$ cat src/rtl/music_sequencer_pkg.sv
// Shared definitions for the music sequencer: note-word layout, beat codes,
// quarter-beat lookup values and the sequencer state encoding.
package music_sequencer_pkg;

  localparam int NOTE_W  = 10;
  localparam int CODE_W  = 6;
  localparam int QBEAT_W = 5;

  // Shifter head word: [9]=ligature, [8:6]=beat code, [5:0]=note code.
  typedef struct packed {
    logic              lig;
    logic [2:0]        beat;
    logic [CODE_W-1:0] code;
  } note_word_t;

  localparam logic [CODE_W-1:0] ENCODE_NA = '0;

  localparam logic [2:0] BEAT_1Q  = 3'd0;
  localparam logic [2:0] BEAT_2Q  = 3'd1;
  localparam logic [2:0] BEAT_4Q  = 3'd2;
  localparam logic [2:0] BEAT_8Q  = 3'd3;
  localparam logic [2:0] BEAT_12Q = 3'd4;
  localparam logic [2:0] BEAT_16Q = 3'd5;

  localparam logic [QBEAT_W-1:0] QB_1   = 5'd1;
  localparam logic [QBEAT_W-1:0] QB_2   = 5'd2;
  localparam logic [QBEAT_W-1:0] QB_4   = 5'd4;
  localparam logic [QBEAT_W-1:0] QB_8   = 5'd8;
  localparam logic [QBEAT_W-1:0] QB_12  = 5'd12;
  localparam logic [QBEAT_W-1:0] QB_16  = 5'd16;
  localparam logic [QBEAT_W-1:0] QB_DEF = 5'd4;

  typedef enum logic [2:0] {
    ST_IDLE,
    ST_LOAD,
    ST_PLAY,
    ST_ADV,
    ST_REWIND
  } seq_state_t;

endpackage

$ cat src/rtl/music_beat_decode.sv
// Beat code to note length in quarter-beats; the two reserved codes fall
// back to a plain quarter note (4 quarter-beats).
module music_beat_decode
  import music_sequencer_pkg::*;
(
  input  logic [2:0]         i_beat,
  output logic [QBEAT_W-1:0] o_qbeats
);

  always_comb begin
    case (i_beat)
      BEAT_1Q:  o_qbeats = QB_1;
      BEAT_2Q:  o_qbeats = QB_2;
      BEAT_4Q:  o_qbeats = QB_4;
      BEAT_8Q:  o_qbeats = QB_8;
      BEAT_12Q: o_qbeats = QB_12;
      BEAT_16Q: o_qbeats = QB_16;
      default:  o_qbeats = QB_DEF;
    endcase
  end

endmodule

$ cat src/rtl/music_sequencer.sv
// Tempo/sequencing controller: times each note word from the song shifter,
// gates the tone generator and pulses the shifter to advance or rewind.
module music_sequencer
  import music_sequencer_pkg::*;
#(
  parameter int TICKS_PER_QBEAT = 8192,
  parameter int GAP_TICKS       = 1024,
  parameter int SONG_LEN        = 133,
  parameter int IDX_W           = 8,
  parameter int CNT_W           = 18
) (
  input  logic              clk,
  input  logic              rst_n,
  input  logic              i_start,
  input  logic              i_stop,
  input  logic              i_pause,
  input  logic              i_loop_en,
  input  logic [NOTE_W-1:0] i_note_word,
  output logic              o_note_adv,
  output logic              o_tone_en,
  output logic [CODE_W-1:0] o_note_code,
  output logic [IDX_W-1:0]  o_note_idx,
  output logic              o_busy,
  output logic              o_done
);

  seq_state_t         r_state;
  seq_state_t         w_next_state;
  logic [CNT_W-1:0]   r_rem;
  logic [IDX_W-1:0]   r_idx;
  logic [CODE_W-1:0]  r_code;
  logic               r_lig;
  logic               r_tone_en;
  logic               r_done;

  note_word_t         w_word;
  logic [QBEAT_W-1:0] w_qbeats;
  logic [CNT_W-1:0]   w_dur;
  logic [IDX_W-1:0]   w_idx_inc;
  logic               w_last;
  logic               w_sounding;
  logic               w_tone_next;

  assign w_word = note_word_t'(i_note_word);

  music_beat_decode u_beat_decode (
    .i_beat   (w_word.beat),
    .o_qbeats (w_qbeats)
  );

  assign w_dur      = CNT_W'(w_qbeats) * CNT_W'(TICKS_PER_QBEAT);
  assign w_last     = (r_idx == IDX_W'(SONG_LEN - 1));
  assign w_idx_inc  = w_last ? '0 : r_idx + IDX_W'(1);
  // rem counts the cycles left in the note period including the current one.
  assign w_sounding = (r_code != ENCODE_NA) && (r_lig || (r_rem > CNT_W'(GAP_TICKS)));

  // NOTE: async reset lives only in the sensitivity list and the first branch;
  // state uses non-blocking assignments so every flop samples pre-edge values.
  always_ff @(posedge clk or negedge rst_n) begin
    if (!rst_n) r_state <= ST_IDLE;
    else        r_state <= w_next_state;
  end

  // NOTE: every always_comb assigns a default first so no path infers a latch.
  always_comb begin
    w_next_state = r_state;
    case (r_state)
      ST_IDLE:   if (i_start && !i_stop) w_next_state = ST_LOAD;
      ST_LOAD:   if (i_stop)             w_next_state = ST_REWIND;
                 else if (!i_pause)      w_next_state = ST_PLAY;
      ST_PLAY:   if (i_stop)             w_next_state = ST_REWIND;
                 else if (!i_pause && r_rem == CNT_W'(2)) w_next_state = ST_ADV;
      ST_ADV:    if (i_stop)             w_next_state = ST_REWIND;
                 else if (w_last && !i_loop_en) w_next_state = ST_IDLE;
                 else                    w_next_state = ST_LOAD;
      ST_REWIND: if (r_idx == '0)        w_next_state = ST_IDLE;
      default:                           w_next_state = ST_IDLE;
    endcase
  end

  // Tone is computed one cycle ahead; in LOAD it looks at the incoming word.
  always_comb begin
    o_note_adv  = 1'b0;
    w_tone_next = 1'b0;
    o_busy      = (r_state != ST_IDLE);
    case (r_state)
      ST_LOAD:   w_tone_next = (w_word.code != ENCODE_NA) &&
                               (w_word.lig || (w_dur > CNT_W'(GAP_TICKS)));
      ST_PLAY:   w_tone_next = w_sounding;
      ST_ADV: begin
        o_note_adv  = 1'b1;
        w_tone_next = w_sounding;
      end
      ST_REWIND: o_note_adv = (r_idx != '0);
      default:   ;
    endcase
    w_tone_next = w_tone_next && !i_pause &&
                  (w_next_state inside {ST_LOAD, ST_PLAY, ST_ADV});
  end

  always_ff @(posedge clk or negedge rst_n) begin
    if (!rst_n) begin
      r_rem     <= '0;
      r_idx     <= '0;
      r_code    <= ENCODE_NA;
      r_lig     <= 1'b0;
      r_tone_en <= 1'b0;
      r_done    <= 1'b0;
    end else begin
      r_tone_en <= w_tone_next;
      r_done    <= (r_state == ST_ADV) && (w_next_state == ST_IDLE);
      case (r_state)
        ST_LOAD: if (w_next_state == ST_PLAY) begin
          r_code <= w_word.code;
          r_lig  <= w_word.lig;
          r_rem  <= w_dur - CNT_W'(1);
        end
        ST_PLAY:   if (!i_pause && !i_stop) r_rem <= r_rem - CNT_W'(1);
        ST_ADV:    r_idx <= w_idx_inc;
        ST_REWIND: if (r_idx != '0) r_idx <= w_idx_inc;
        default:   ;
      endcase
    end
  end

  assign o_tone_en   = r_tone_en;
  assign o_done      = r_done;
  assign o_note_code = r_code;
  assign o_note_idx  = r_idx;

endmodule

$ cat config.mk
export PLATFORM = asap7
export DESIGN_NAME = music_sequencer
export DESIGN_NICKNAME = d
export VERILOG_FILES = /design/src/rtl/music_sequencer_pkg.sv /design/src/rtl/music_beat_decode.sv /design/src/rtl/music_sequencer.sv
export SDC_FILE = /design/constraint.sdc
export NUM_CORES = 1
export LEC_CHECK = 0
export BUFFER_PORTS_ARGS = -buffer_cell BUFx2_ASAP7_75t_R
export CAP_MARGIN = 0
export CORE_MARGIN = 1
export CORE_UTILIZATION = 45
export CORNER = WC
export DETAILED_ROUTE_END_ITERATION = 8
export PLACE_DENSITY = 0.69
export SLEW_MARGIN = 0
export SYNTH_ARGS = -nofsm -noshare
export SYNTH_HDL_FRONTEND = slang
export SYNTH_HIERARCHICAL = 1
export SYNTH_MINIMUM_KEEP_SIZE = 0
export SYNTH_SLANG_ARGS = --single-unit
$ cat constraint.sdc
# times in ps, capacitances in fF
create_clock -name clk -period 1150 [get_ports clk]
set_input_delay 345 -clock clk [delete_from_list [all_inputs] [get_ports clk]]
set_output_delay 345 -clock clk [all_outputs]
set_load 0.5 [all_outputs]
# == Word level (Yosys, flattened, before mapping) ==
# Cells that the tools add are included.
# word_totals
latchBits,0
romBits,0
register_bits,38
ram_bits,0
input_bits,16
mem_count,0
out_inout_bits,18
word_cells,75
# classes
n_div,0
order_cmp,2
n_eq_ne,16
n_reduce_logical,29
addsub,3
mul,0
shift,0
mux,18
bitwise,0
# op_table
cell,count
$gt 18x11->1 const B,2
$mux 18,2
$pmux 18 s2,1
$sub 18x1->18 const B,2
$pmux 5 s5,1
$mux 3,7
$eq 18x2->1 const B,1
$mux 8,2
$pmux 8 s2,1
$eq 3x2->1 const B,5
$pmux 3 s5,1
$reduce_bool 6->1,2
$eq 3x1->1 const B,3
$eq 3x3->1 const B,3
$logic_and 1x1->1,9
$logic_not 3->1,3
$add 8x1->8 const B,1
$eq 8x8->1 const B,1
$logic_not 8->1,1
$reduce_bool 8->1,1
$ne 2x2->1 const B,3
$reduce_bool 3->1,2
$pmux 1 s2,2
$reduce_and 2->1,2
6 further kinds,10

# == Longest topological paths before layout ==
# Gate-level depths: netlist of the first run.
# depth
ltp_word,8
depth_mapped,8
ltp_nobuf,7

# == Cells and area by module ==
# The synthesis of the first run kept the hierarchy.
# by_module_without_submodules
mod,area_each_um2,seq_area_each_um2,instances,cells_per_inst
music_sequencer,34.307,14.405,1,246
music_beat_decode,0.948,0.000,1,11

# == Worst setup path before layout of the first run ==
# Ideal clock, no wire load.
# synth_path
kind,input port to flip-flop
start,input i_note_word[6]
end,register r_tone_en (netlist: o_tone_en)
slack_ps,481.0
n_path_buf,1
required_ps,1139.4
path_stages,8
setup_time_ps,10.6
arrival_time_ps,658.5
path_cell_list,INVx1 > MAJx2 > OR3x1 > OR2x2 > OR3x1 > AO32x1 > OA211x2 > BUFx6f
# synth_via
elab_chain_len,8
word_cells_on_any_way,12
cone_classes,order compare (1); eq/ne (4); mux (2); reduce/logical (5)
# synth_rtl
item,line,rtl
"start, declared",music_sequencer.sv:18,"input logic [NOTE_W-1:0] i_note_word,"
$eq 3x3->1 (tied with other cells),music_beat_decode.sv:11,case (i_beat)
$pmux 5 s5 *,music_beat_decode.sv:11,
net w_qbeats[2],music_sequencer.sv:37,logic [QBEAT_W-1:0] w_qbeats;
$gt 18x11->1 *,music_sequencer.sv:88,(w_word.lig || (w_dur > CNT_W'(GAP_TICKS)));
$logic_or 1x1->1 *,music_sequencer.sv:88,
$logic_and 1x1->1 *,music_sequencer.sv:87,ST_LOAD: w_tone_next = (w_word.code != ENCODE_NA) &&
$pmux 1 s2 *,music_sequencer.sv:86,case (r_state)
$logic_and 1x1->1 * (2 in series),music_sequencer.sv:97,w_tone_next = w_tone_next && !i_pause &&
net w_tone_next,music_sequencer.sv:42,logic w_tone_next;
"end signal, assigned",music_sequencer.sv:110,r_tone_en <= w_tone_next;
"end, declared",music_sequencer.sv:33,logic r_tone_en;
# The timed path passes the listed nets; every way through them passes the cells marked *.
# A chain may end at the register's enable or synchronous reset.

# == Final worst setup path of the first run ==
# layout_path
start,register r_idx[2] (netlist: o_note_idx[2])
end,output o_note_adv
# layout_via
elab_chain_len,2
# layout_rtl
item,line,rtl
"start, declared",music_sequencer.sv:30,logic [IDX_W-1:0] r_idx;
"start signal, assigned",music_sequencer.sv:119,ST_ADV: r_idx <= w_idx_inc;
"start signal, assigned",music_sequencer.sv:120,ST_REWIND: if (r_idx != '0) r_idx <= w_idx_inc;
$reduce_bool 8->1,music_sequencer.sv:94,ST_REWIND: o_note_adv = (r_idx != '0);
$pmux 1 s2,music_sequencer.sv:86,
"end, declared",music_sequencer.sv:19,"output logic o_note_adv,"
# No other way between the ends.

==> results of run 1 <==
-- cell usage after synthesis (2+ instances only) --
master,instances,area [um^2]
AOI21x1,6,0.700
AND2x2,10,0.875
AND3x1,11,0.962
BUFx4f,2,0.233
BUFx3,4,0.350
INVx1,31,1.36
INVx2,4,0.233
AND4x2,5,0.583
AO32x1,2,0.233
XNOR2x2,3,0.481
NOR2x1,15,1.31
AND3x2,2,0.204
AND4x1,13,1.33
OR4x1,3,0.306
NAND2x1,15,1.31
DFFASRHQNx1,38,14.4
AO21x1,28,2.45
BUFx2,3,0.219
OR5x1,2,0.233
OR3x1,9,0.787
AND5x1,5,0.583
OAI21x1,11,1.28
OAI22x1,2,0.292
OR2x2,3,0.262
XOR2x2,2,0.321
OA211x2,2,0.233
OA21x2,6,0.612
BUFx6f,4,0.583
AOI22x1,6,0.875
-- stage by stage --
stage	cell area (um^2)	hold slack (ps)	setup slack (ps)
floorplan	36.9	88.2	481
global placement	39.8	93.0	352
detailed placement	39.8	94.2	345
CTS	40.4	93.0	360
global route	40.4	96.0	338
finish	40.4	92.5	362
-- routing by layer --
metal | vias up | wire length (um)
M2 | 1383 | 258
M7 | - | 0
M6 | 0 | 0
M4 | 22 | 44
M5 | 0 | 19
M1 | 986 | -
M3 | 122 | 297
-- flip-flops by register name, summed over array words and instances, names as in the netlist --
| signal | count |
|---|---|
| o_note_code | 6 |
| o_done | 1 |
| r_state | 3 |
| o_note_idx | 8 |
| r_rem | 18 |
| r_lig | 1 |
| o_tone_en | 1 |
-- cell type report --
class                      count  area share, %
inverter                      35           3.93
clock inverter                 1          0.180
tap                           64           4.62
clock buffer                   7           1.26
multi-input combinational    170           44.1
tie                           38           4.11
sequential                    38           35.6
timing repair buffer          34           6.13
-- worst register-to-register path: stages, from the launching register on --
cell	delay [ps]
DFFASRHQNx1	137
INVx2	40
AND4x1	138
OR2x2	134
OA211x2	66
AO21x1	25
-- kinds of logic after synthesis --
logic type                 count (synthesis)
AOI/OAI and AO/OA                         67
xor gates and xnor gates                   6
adders and majority gates                  1
buffers and inverters                     48
DFF                                       38
other                                      1
and+or+nand+nor                           96
-- cell usage in the layout (no fill, tap or decap), types with 2 or more instances in the layout --
cell | Yosys | routed
BUFx2 | 3 | 41
DFFASRHQNx1 | 38 | 38
TIEHIx1 | 1 | 38
INVx1 | 31 | 31
AO21x1 | 28 | 28
NAND2x1 | 15 | 15
NOR2x1 | 15 | 15
AND4x1 | 13 | 13
AND3x1 | 11 | 11
OAI21x1 | 11 | 11
AND2x2 | 10 | 10
OR3x1 | 9 | 9
AOI21x1 | 6 | 6
AOI22x1 | 6 | 6
OA21x2 | 6 | 6
AND5x1 | 5 | 5
AND4x2 | 5 | 5
INVx2 | 4 | 4
OR2x2 | 3 | 3
OR4x1 | 3 | 3
XNOR2x2 | 3 | 3
AO32x1 | 2 | 2
OA211x2 | 2 | 2
XOR2x2 | 2 | 2
OR5x1 | 2 | 2
OAI22x1 | 2 | 2
AND3x2 | 2 | 2
-- worst paths after layout --
path	endpoint	slack [ps]	cells after the start
max	o_note_adv	362	5
min	r_rem[17]	92	1
max reg2reg	r_rem[1]	584	5
min reg2reg	r_rem[17]	92	1
max in group asynchronous	o_note_code[1]	737	2
min in group asynchronous	o_note_idx[6]	259	1
-- power breakdown --
group / total (uW) / internal, uW / switching [uW]
clock: 14.9 / 5.09 / 9.78
combinational: 37.0 / 20.4 / 16.3
sequential: 50.5 / 38.8 / 11.7
total: 102 / 64.3 / 37.8
==> flow_summary.json, run 1 <==
{
  "cts_setup_buffers": 0,
  "worstSetupEndpointType": "primary output",
  "status": "finished, final reports clean",
  "synth_ff_type": "DFFASRHQNx1",
  "dr.pass1.iters": 2,
  "cts_resized": 0,
  "drv_cap": 0,
  "regArea_um2": 14.4,
  "drtAntennaViolNets": 0,
  "crit_family": "flip-flops",
  "leakage_uw": 0.388,
  "crit_path_start_kind": "register",
  "die_h_um": 10.9,
  "maxSlewViolCount": 0,
  "synth_cell_types": 39,
  "die_w_um": 10.9,
  "clk_pin_slew_worst_paths_ps": 56,
  "synth_area_per_cell_um2": 0.137,
  "nets": 338,
  "cp_num_buf_inv": 2,
  "synth-compound-area-share_pct": 21.3,
  "slowest_delay_ps": 148,
  "ys_seq_area_share_pct": 40.9,
  "period_share_pct": 68.5,
  "r2r_start": "r_state[0]",
  "fillers": 441,
  "syn_area_um2": 35.3,
  "cp_slowest_cell": "DFFASRHQNx1",
  "io_pins": 34,
  "area_growth_pct": 14.6,
  "max_freq_mhz": 1270,
  "vdd_ir_drop_max_v": 0.000679,
  "worst_clock_skew_ps": 8.87,
  "wl_um": 620,
  "hold_buffers": 0,
  "route.detailed.drc": 0,
  "hpwl_um": 477,
  "path_cells": "AND4x1 > AO211x2 > AND2x2 > INVx1 > BUFx2",
  "track_usage_pct": 6.59,
  "insertion_delay_ps": 78,
  "stdcell_count": 387,
  "die-area_um2": 118,
  "worst_slew_pin_slew_ps": 216,
  "crit_fanout": 10,
  "dp.cells": 379,
  "port_buffers": 33,
  "synth-seq-cells": 38,
  "synth_comb_area_leader": "simple AND/OR/NAND/NOR gates",
  "coreArea_um2": 76.0,
  "cts_made_buffers": 5,
  "cts_tree": "done",
  "grt_pass1_wl_um": 1050,
  "worstHoldStart": "r_rem[17]",
  "finalHoldViolCount": 0,
  "clkSinkCount": 38,
  "drive_above_1_share_pct": 26.3,
  "yosysWarnings": 33,
  "global_route.usage.m2_pct": 15.4,
  "synth_fa_ha_area_share_pct": 0.372,
  "utilization_pct": 53.1,
  "initial_utilization_pct": 46.4,
  "antenna_cells": 0,
  "total_power_uw": 102,
  "use_m4_pct": 1.64,
  "grt_use_m3_pct": 13.1,
  "drtIter0Drc": 34,
  "synthArstFlopShare_pct": 100,
  "grt_overflow": 0,
  "wl_per_cell_um": 1.60,
  "startpoint": "o_note_idx[2]",
  "required_ps": 805,
  "rsz0062_at_grt": "false",
  "cts-root-buf": "BUFx2",
  "synth_simple_gate_area_share_pct": 26.1,
  "grt_max_degree": 28,
  "clock_path_buffers": 2,
  "num_rows": 32,
  "setup_tns_ps": 0,
  "yosys.area_share.xor_xnor_pct": 2.77,
  "htreeDepth": 2,
  "vias": 2513,
  "relSlewSlack_pct": 32.5,
  "grt_pass1_vias": 2347,
  "period_needed_ps": 788,
  "hold_class": "reg -> reg",
  "setup_viol": 0,
  "top_usage_layer": "M2",
  "gp_congestion": 0.537,
  "crit_type": "reg -> out",
  "postSynthCellCount": 257,
  "crit_arrival_ps": 443,
  "power.density_nw_per_um2": 2530,
  "routed_via_density": 6.49,
  "multi_input_area_um2": 17.8
}
Power figures use the tool's default switching activity.
==> run 2, diff against run 1 <==
- ABC_AREA: default -> 1
- PLACE_DENSITY: 0.69 -> 0.71
- clock period: 1150 -> 665 ps (I/O delays scaled with it)
==> flow_summary.json, run 2 <==
{
  "period_share_pct": 93.9,
  "synth_top_area_share_pct": 39.1,
  "antenna_cells": 0,
  "grt_overflow": 0,
  "hold_buffers": 0,
  "dr_wl_m4_um": 43,
  "synth_area_leaders": "DFFASRHQNx1 (39%), NOR2x1 (7.4%), NAND2x1 (6.4%)",
  "nets": 365,
  "clk_pin_slew_worst_paths_ps": 52,
  "port_buffers": 33,
  "syn_area_um2": 36.8,
  "yosysMostFrequentCell": "INVx1",
  "die-area_um2": 122,
  "synth_fa_ha_area_share_pct": 0.356,
  "synth_simple_gate_area_share_pct": 28.7,
  "vdd_ir_drop_max_v": 0.00146,
  "routed_via_density": 5.95,
  "synth_cell_types": 30,
  "gp_congestion": 0.537,
  "reg2reg_slack_ps": 207,
  "mostFrequentLayoutCells": "BUFx2 (42), INVx1 (41), DFFASRHQNx1 (38), TIEHIx1 (38), NOR2x1 (31)",
  "drtIter0Drc": 66,
  "internal_power_uw": 116,
  "yosysWarnings": 33,
  "finalHoldViolCount": 0,
  "wl_m3_um": 294,
  "power.density_nw_per_um2": 4390,
  "clock_power_share_pct": 13.9,
  "swShare_pct": 37.9,
  "die_h_um": 11.0,
  "grt_pass1_wl_um": 1040,
  "pwr-share-comb_pct": 42.1,
  "cp_slowest_cell": "DFFASRHQNx1",
  "switchingPower_uw": 71.4,
  "yosysTopAreaCell": "DFFASRHQNx1",
  "period_needed_ps": 624,
  "worst_clock_skew_ps": 7.72,
  "setup_tns_ps": 0,
  "max_freq_mhz": 1600,
  "yosys.area_share.xor_xnor_pct": 4.36,
  "cts-root-buf": "BUFx2",
  "cp-endpoint": "o_note_adv",
  "hold_slack_ps": 84.6,
  "clock_path_buffers": 2,
  "coreArea_um2": 80.4,
  "wl_per_cell_um": 1.49,
  "synthArstFlopShare_pct": 100,
  "vias": 2463,
  "hold_class": "reg -> reg",
  "top_register": "r_rem",
  "required_ps": 466,
  "dr.pass1.iters": 3,
  "crit_type": "reg -> out",
  "ys_seq_area_share_pct": 39.1,
  "worst_slew_pin_slew_ps": 177,
  "setup_viol": 0,
  "cts_resized": 0,
  "area_growth_pct": 16.5,
  "io_pins": 34,
  "yosys-top-cells-count": "INVx1 (41), DFFASRHQNx1 (38), NOR2x1 (31), NAND2x1 (27)",
  "synth-compound-area-share_pct": 19.8,
  "grt_pass1_vias": 2338,
  "cts_tree": "done",
  "reg2regPathDepth": 9,
  "startpoint": "r_state[2]",
  "final_common_cell": "BUFx2",
  "status": "finished, final reports clean",
  "rsz0062_at_grt": "false",
  "drtAntennaViolNets": 0,
  "initial_utilization_pct": 45.8,
  "wl_m2_um": 250,
  "postSynthCellCount": 275,
  "synth-seq-cells": 38,
  "crit_path_start_kind": "register",
  "p_seq_share_pct": 44.0,
  "grt_max_degree": 27,
  "leakage_uw": 0.398,
  "synth_ff_type": "DFFASRHQNx1",
  "r2r_start": "r_state[1]",
  "path_cells": "INVx1 > NAND2x1 > AOI21x1 > AO21x1 > BUFx2",
  "route.detailed.drc": 0,
  "drive_above_1_share_pct": 24.4,
  "drv_cap": 0,
  "synth_comb_area_leader": "simple AND/OR/NAND/NOR gates",
  "cts_setup_buffers": 0,
  "clkSinkCount": 38,
  "track_usage_pct": 6.50,
  "synth_area_per_cell_um2": 0.134,
  "crit_arrival_ps": 425,
  "hpwl_um": 490,
  "wl_um": 615,
  "relSlewSlack_pct": 44.6,
  "slowest_delay_ps": 136,
  "largest_register_ffs": 18,
  "maxSlewViolCount": 0,
  "htreeDepth": 2,
  "num_rows": 33,
  "reg2reg_to": "o_tone_en",
  "worstSetupEndpointType": "primary output",
  "insertion_delay_ps": 78,
  "crit_fanout": 7,
  "cts_made_buffers": 5,
  "die_w_um": 11.0
}
-- run 2: changes by cell type after synthesis, sizes merged, moves of 10 or more --
cell and change:
AO21 -11, NOR2 +19, AND4 -15, INV +10, NAND2 +13, AOI21 +11
-- run 2: power groups by stage --
| stage | combinational [uW] | sequential (uW) | clock [uW] |
|---|---|---|---|
| detailed placement | 79.3 | 84.4 | 0 |
| floorplan | 63.2 | 82.6 | 0 |
| CTS | 79.7 | 83.0 | 26.6 |
| global placement | 78.7 | 84.1 | 0 |
| finish | 79.2 | 82.8 | 26.2 |
| global route | 83.8 | 83.9 | 27.9 |
-- run 2: kinds of logic after synthesis --
family | after synthesis
AOI/OAI and AO/OA | 65
xor gates and xnor gates | 10
adders and majority gates | 1
buffers and inverters | 52
DFF | 38
other | 1
and+or+nand+nor | 108
-- run 2: how the worst min path moves through the flow --
| stage | start | end | slack [ps] | depth (start not counted) |
|---|---|---|---|---|
| CTS | r_rem[10] | r_rem[10] | 85 | 1 |
| global route | r_rem[10] | r_rem[10] | 88 | 1 |
| floorplan | r_rem[10] | r_rem[10] | 81 | 1 |
| finish | r_rem[10] | r_rem[10] | 85 | 1 |
| global placement | r_rem[10] | r_rem[10] | 85 | 1 |
| detailed placement | r_rem[10] | r_rem[10] | 86 | 1 |
-- run 2: worst max-delay path: cells and delay by family, from the launching register on --
family	cells	cell delay, ps
AO/OA/AOI/OAI	2	89
buffers and inverters	2	96
flip-flops	1	136
AND/OR/NAND/NOR	1	25
-- run 2: final cells by class --
| type | instances | area [um^2] |
|---|---|---|
| Timing Repair Buffer | 37 | 2.70 |
| Sequential cell | 38 | 14.4 |
| Inverter | 45 | 2.06 |
| Tap cell | 66 | 1.92 |
| Clock buffer | 6 | 0.539 |
| Tie cell | 38 | 1.66 |
| Fill cell | 473 | 37.5 |
| Multi-Input combinational cell | 184 | 19.6 |
-- run 2: through the flow --
| step | setup WS [ps] | cell area, um^2 | util (%) | std cells | total power, uW |
|---|---|---|---|---|---|
| 6_report | 40.7 | 42.9 | 53.4 | 414 | 188 |
| 5_1_grt | 21.9 | 42.9 | 53.4 | 414 | 196 |
| 4_1_cts | 39.1 | 42.9 | 53.4 | 414 | 189 |
| 3_5_place_dp | 122 | 42.3 | 52.7 | 408 | 164 |
| 3_3_place_gp | 132 | 42.3 | 52.7 | 408 | 163 |
| 2_1_floorplan | 185 | 38.4 | - | 312 | 146 |
-- run 2: routing by layer --
layer	vias up	GRT usage (%)	part of all wire, %
M1	990	-	-
M2	1349	15.0	41
M3	98	12.4	48
M4	26	1.74	7.0
M5	0	2.76	4.2
M6	0	0	0
M7	-	0	0
==> run 3, diff against run 2 <==
- CAP_MARGIN: 0 -> 20
- PLACE_DENSITY: 0.71 -> 0.72
- SYNTH_HIERARCHICAL: 1 -> default
- SYNTH_MINIMUM_KEEP_SIZE: 0 -> default
==> flow_summary.json, run 3 <==
{
  "insertion_delay_ps": 80,
  "yosysTopAreaCell": "DFFASRHQNx1",
  "status": "finished, final reports clean",
  "synth-seq-cells": 38,
  "cts_made_buffers": 5,
  "reg2reg_to": "r_rem[4]",
  "track_usage_pct": 6.60,
  "setup_tns_ps": 0,
  "max_freq_mhz": 1690,
  "setup_viol": 0,
  "pwr-share-comb_pct": 40.6,
  "port_buffers": 33,
  "reg2regPathDepth": 7,
  "hpwl_um": 483,
  "cts-root-buf": "BUFx2",
  "wl_per_cell_um": 1.51,
  "synth_area_leaders": "DFFASRHQNx1 (41%), NAND2x1 (7.9%), NOR2x1 (7.9%)",
  "vdd_ir_drop_max_v": 0.00118,
  "finalHoldViolCount": 0,
  "yosys-top-cells-count": "INVx1 (41), DFFASRHQNx1 (38), NAND2x1 (32), NOR2x1 (32), AO21x1 (29)",
  "io_pins": 34,
  "area_growth_pct": 16.5,
  "p_seq_share_pct": 43.0,
  "drtIter0Drc": 46,
  "worst_clock_skew_ps": 8.40,
  "multi_input_area_um2": 17.9,
  "synth_cell_types": 29,
  "synth_area_per_cell_um2": 0.133,
  "place_ws_ps": 125,
  "die-area_um2": 118,
  "top_register": "r_rem",
  "htreeDepth": 2,
  "cts_setup_buffers": 0,
  "synthArstFlopShare_pct": 100,
  "relSlewSlack_pct": 44.9,
  "die_h_um": 10.9,
  "regArea_um2": 14.4,
  "crit_arrival_ps": 392,
  "largest_register_ffs": 18,
  "drtAntennaViolNets": 0,
  "ys_seq_area_share_pct": 40.7,
  "required_ps": 466,
  "drv_cap": 0,
  "nets": 356,
  "hold_slack_ps": 91.5,
  "fillers": 437,
  "cts_resized": 0,
  "period_needed_ps": 591,
  "dr.pass1.iters": 4,
  "antenna_cells": 0,
  "internal_power_uw": 125,
  "die_w_um": 10.9,
  "whs_endpoint": "r_rem[10]",
  "maxSlewViolCount": 0,
  "crit_type": "reg -> out",
  "worstHoldStart": "r_rem[10]",
  "clkSinkCount": 38,
  "yosysWarnings": 1,
  "hold_class": "reg -> reg",
  "reg2reg_slack_ps": 162,
  "worst_slew_pin_slew_ps": 176,
  "leakage_uw": 0.396,
  "postSynthCellCount": 267,
  "grt_pass1_wl_um": 1030,
  "mostFrequentLayoutCells": "BUFx2 (43), INVx1 (41), DFFASRHQNx1 (38), TIEHIx1 (38)",
  "synth_ff_type": "DFFASRHQNx1",
  "hold_depth": 1,
  "clock_power_share_pct": 16.4,
  "rsz0062_at_grt": "false",
  "cts_tree": "done",
  "gp_congestion": 0.540,
  "initial_utilization_pct": 46.6,
  "num_rows": 32,
  "layout_setup_ws_ps": 73.7,
  "coreArea_um2": 76.0,
  "synth_top_area_share_pct": 40.7,
  "grt_overflow": 0,
  "routed_via_density": 5.99,
  "clk_pin_slew_worst_paths_ps": 54,
  "grt_pass1_vias": 2317,
  "switchingPower_uw": 75.5,
  "syn_area_um2": 35.4,
  "final_area_um2": 41.3,
  "period_share_pct": 88.9,
  "r2r_start": "r_state[0]",
  "crit_fanout": 4,
  "worstSetupEndpointType": "primary output",
  "hold_buffers": 0,
  "drive_above_1_share_pct": 21.7,
  "vias": 2424,
  "crit_path_start_kind": "register",
  "yosysMostFrequentCell": "INVx1",
  "wl_um": 613,
  "grt_max_degree": 28,
  "final_common_cell": "BUFx2",
  "swShare_pct": 37.5,
  "startpoint": "o_note_idx[1]",
  "place_area_um2": 40.5,
  "route.detailed.drc": 0,
  "power.density_nw_per_um2": 4880,
  "clock_path_buffers": 2
}
-- run 3: cell types whose count changed after synthesis, moves of 2 or more --
cell	change
OR4x1	-2
AND4x1	+2
AOI21x1	-7
XNOR2x2	+2
BUFx3	-2
AO21x1	+12
XOR2x2	-4
BUFx12f	+2
NAND3x1	-3
NAND2x1	+5
AND2x2	-5
NOR2x2	-2
-- run 3: critical path, stage by stage (launching register included) --
cell,delay [ps]
DFFASRHQNx1,123
AND2x2,49
NAND2x2,24
INVx1,15
AO21x1,41
OAI21x1,26
BUFx2,33
-- run 3: metrics by stage --
step | cells | util (%) | total power [uW]
floorplan | 304 | - | 153
global placement | 397 | 53.2 | 169
detailed placement | 397 | 53.2 | 170
CTS | 405 | 54.3 | 203
global route | 405 | 54.3 | 210
finish | 405 | 54.3 | 201
-- run 3: kinds of logic (layout without fill, tap and decap cells) --
kind of cell	Yosys count	after routing	synth area share, %
AOI/OAI and AO/OA	68	68	20.5
xor gates and xnor gates	8	8	3.62
buffers and inverters	51	88	8.60
DFF	38	38	40.7
other	1	38	0.124
and+or+nand+nor	101	101	26.5
-- run 3: per-layer routing --
| metal | vias up | global-route usage, % | part of all wire, % | routed length, um |
|---|---|---|---|---|
| M1 | 963 | - | - | - |
| M2 | 1332 | 14.5 | 39 | 237 |
| M3 | 103 | 13.3 | 50 | 307 |
| M4 | 26 | 2.27 | 7.3 | 45 |
| M5 | 0 | 2.15 | 3.8 | 23 |
| M6 | 0 | 0 | 0 | 0 |
| M7 | - | 0 | 0 | 0 |
-- run 3: area by class of cell --
type	count	area share, %
flip-flops and latches	38	34.9
tie cells	38	4.03
clock buffers	8	1.98
repair buffers	37	6.53
well taps	64	4.52
multi-input cells	177	43.4
inverters	43	4.63
-- run 3: worst max-delay path by stage --
stage | endpoint | slack, ps | depth (start not counted)
after global placement | r_rem[14] | 131 | 7
final | o_note_adv | 74 | 6
after CTS | o_note_adv | 69 | 6
after floorplan | o_note_adv | 140 | 6
after detailed placement | r_rem[14] | 125 | 7
after global routing | o_note_adv | 55 | 6
-- run 3: power by group through the flow --
stage	clock, uW	sequential (uW)	combinational [uW]
2_1_floorplan	0	83.4	69.9
3_3_place_gp	0	87.7	81.3
3_5_place_dp	0	87.9	82.1
4_1_cts	33.7	86.5	82.5
6_report	33.1	86.5	81.7
5_1_grt	35.3	88.0	87.0
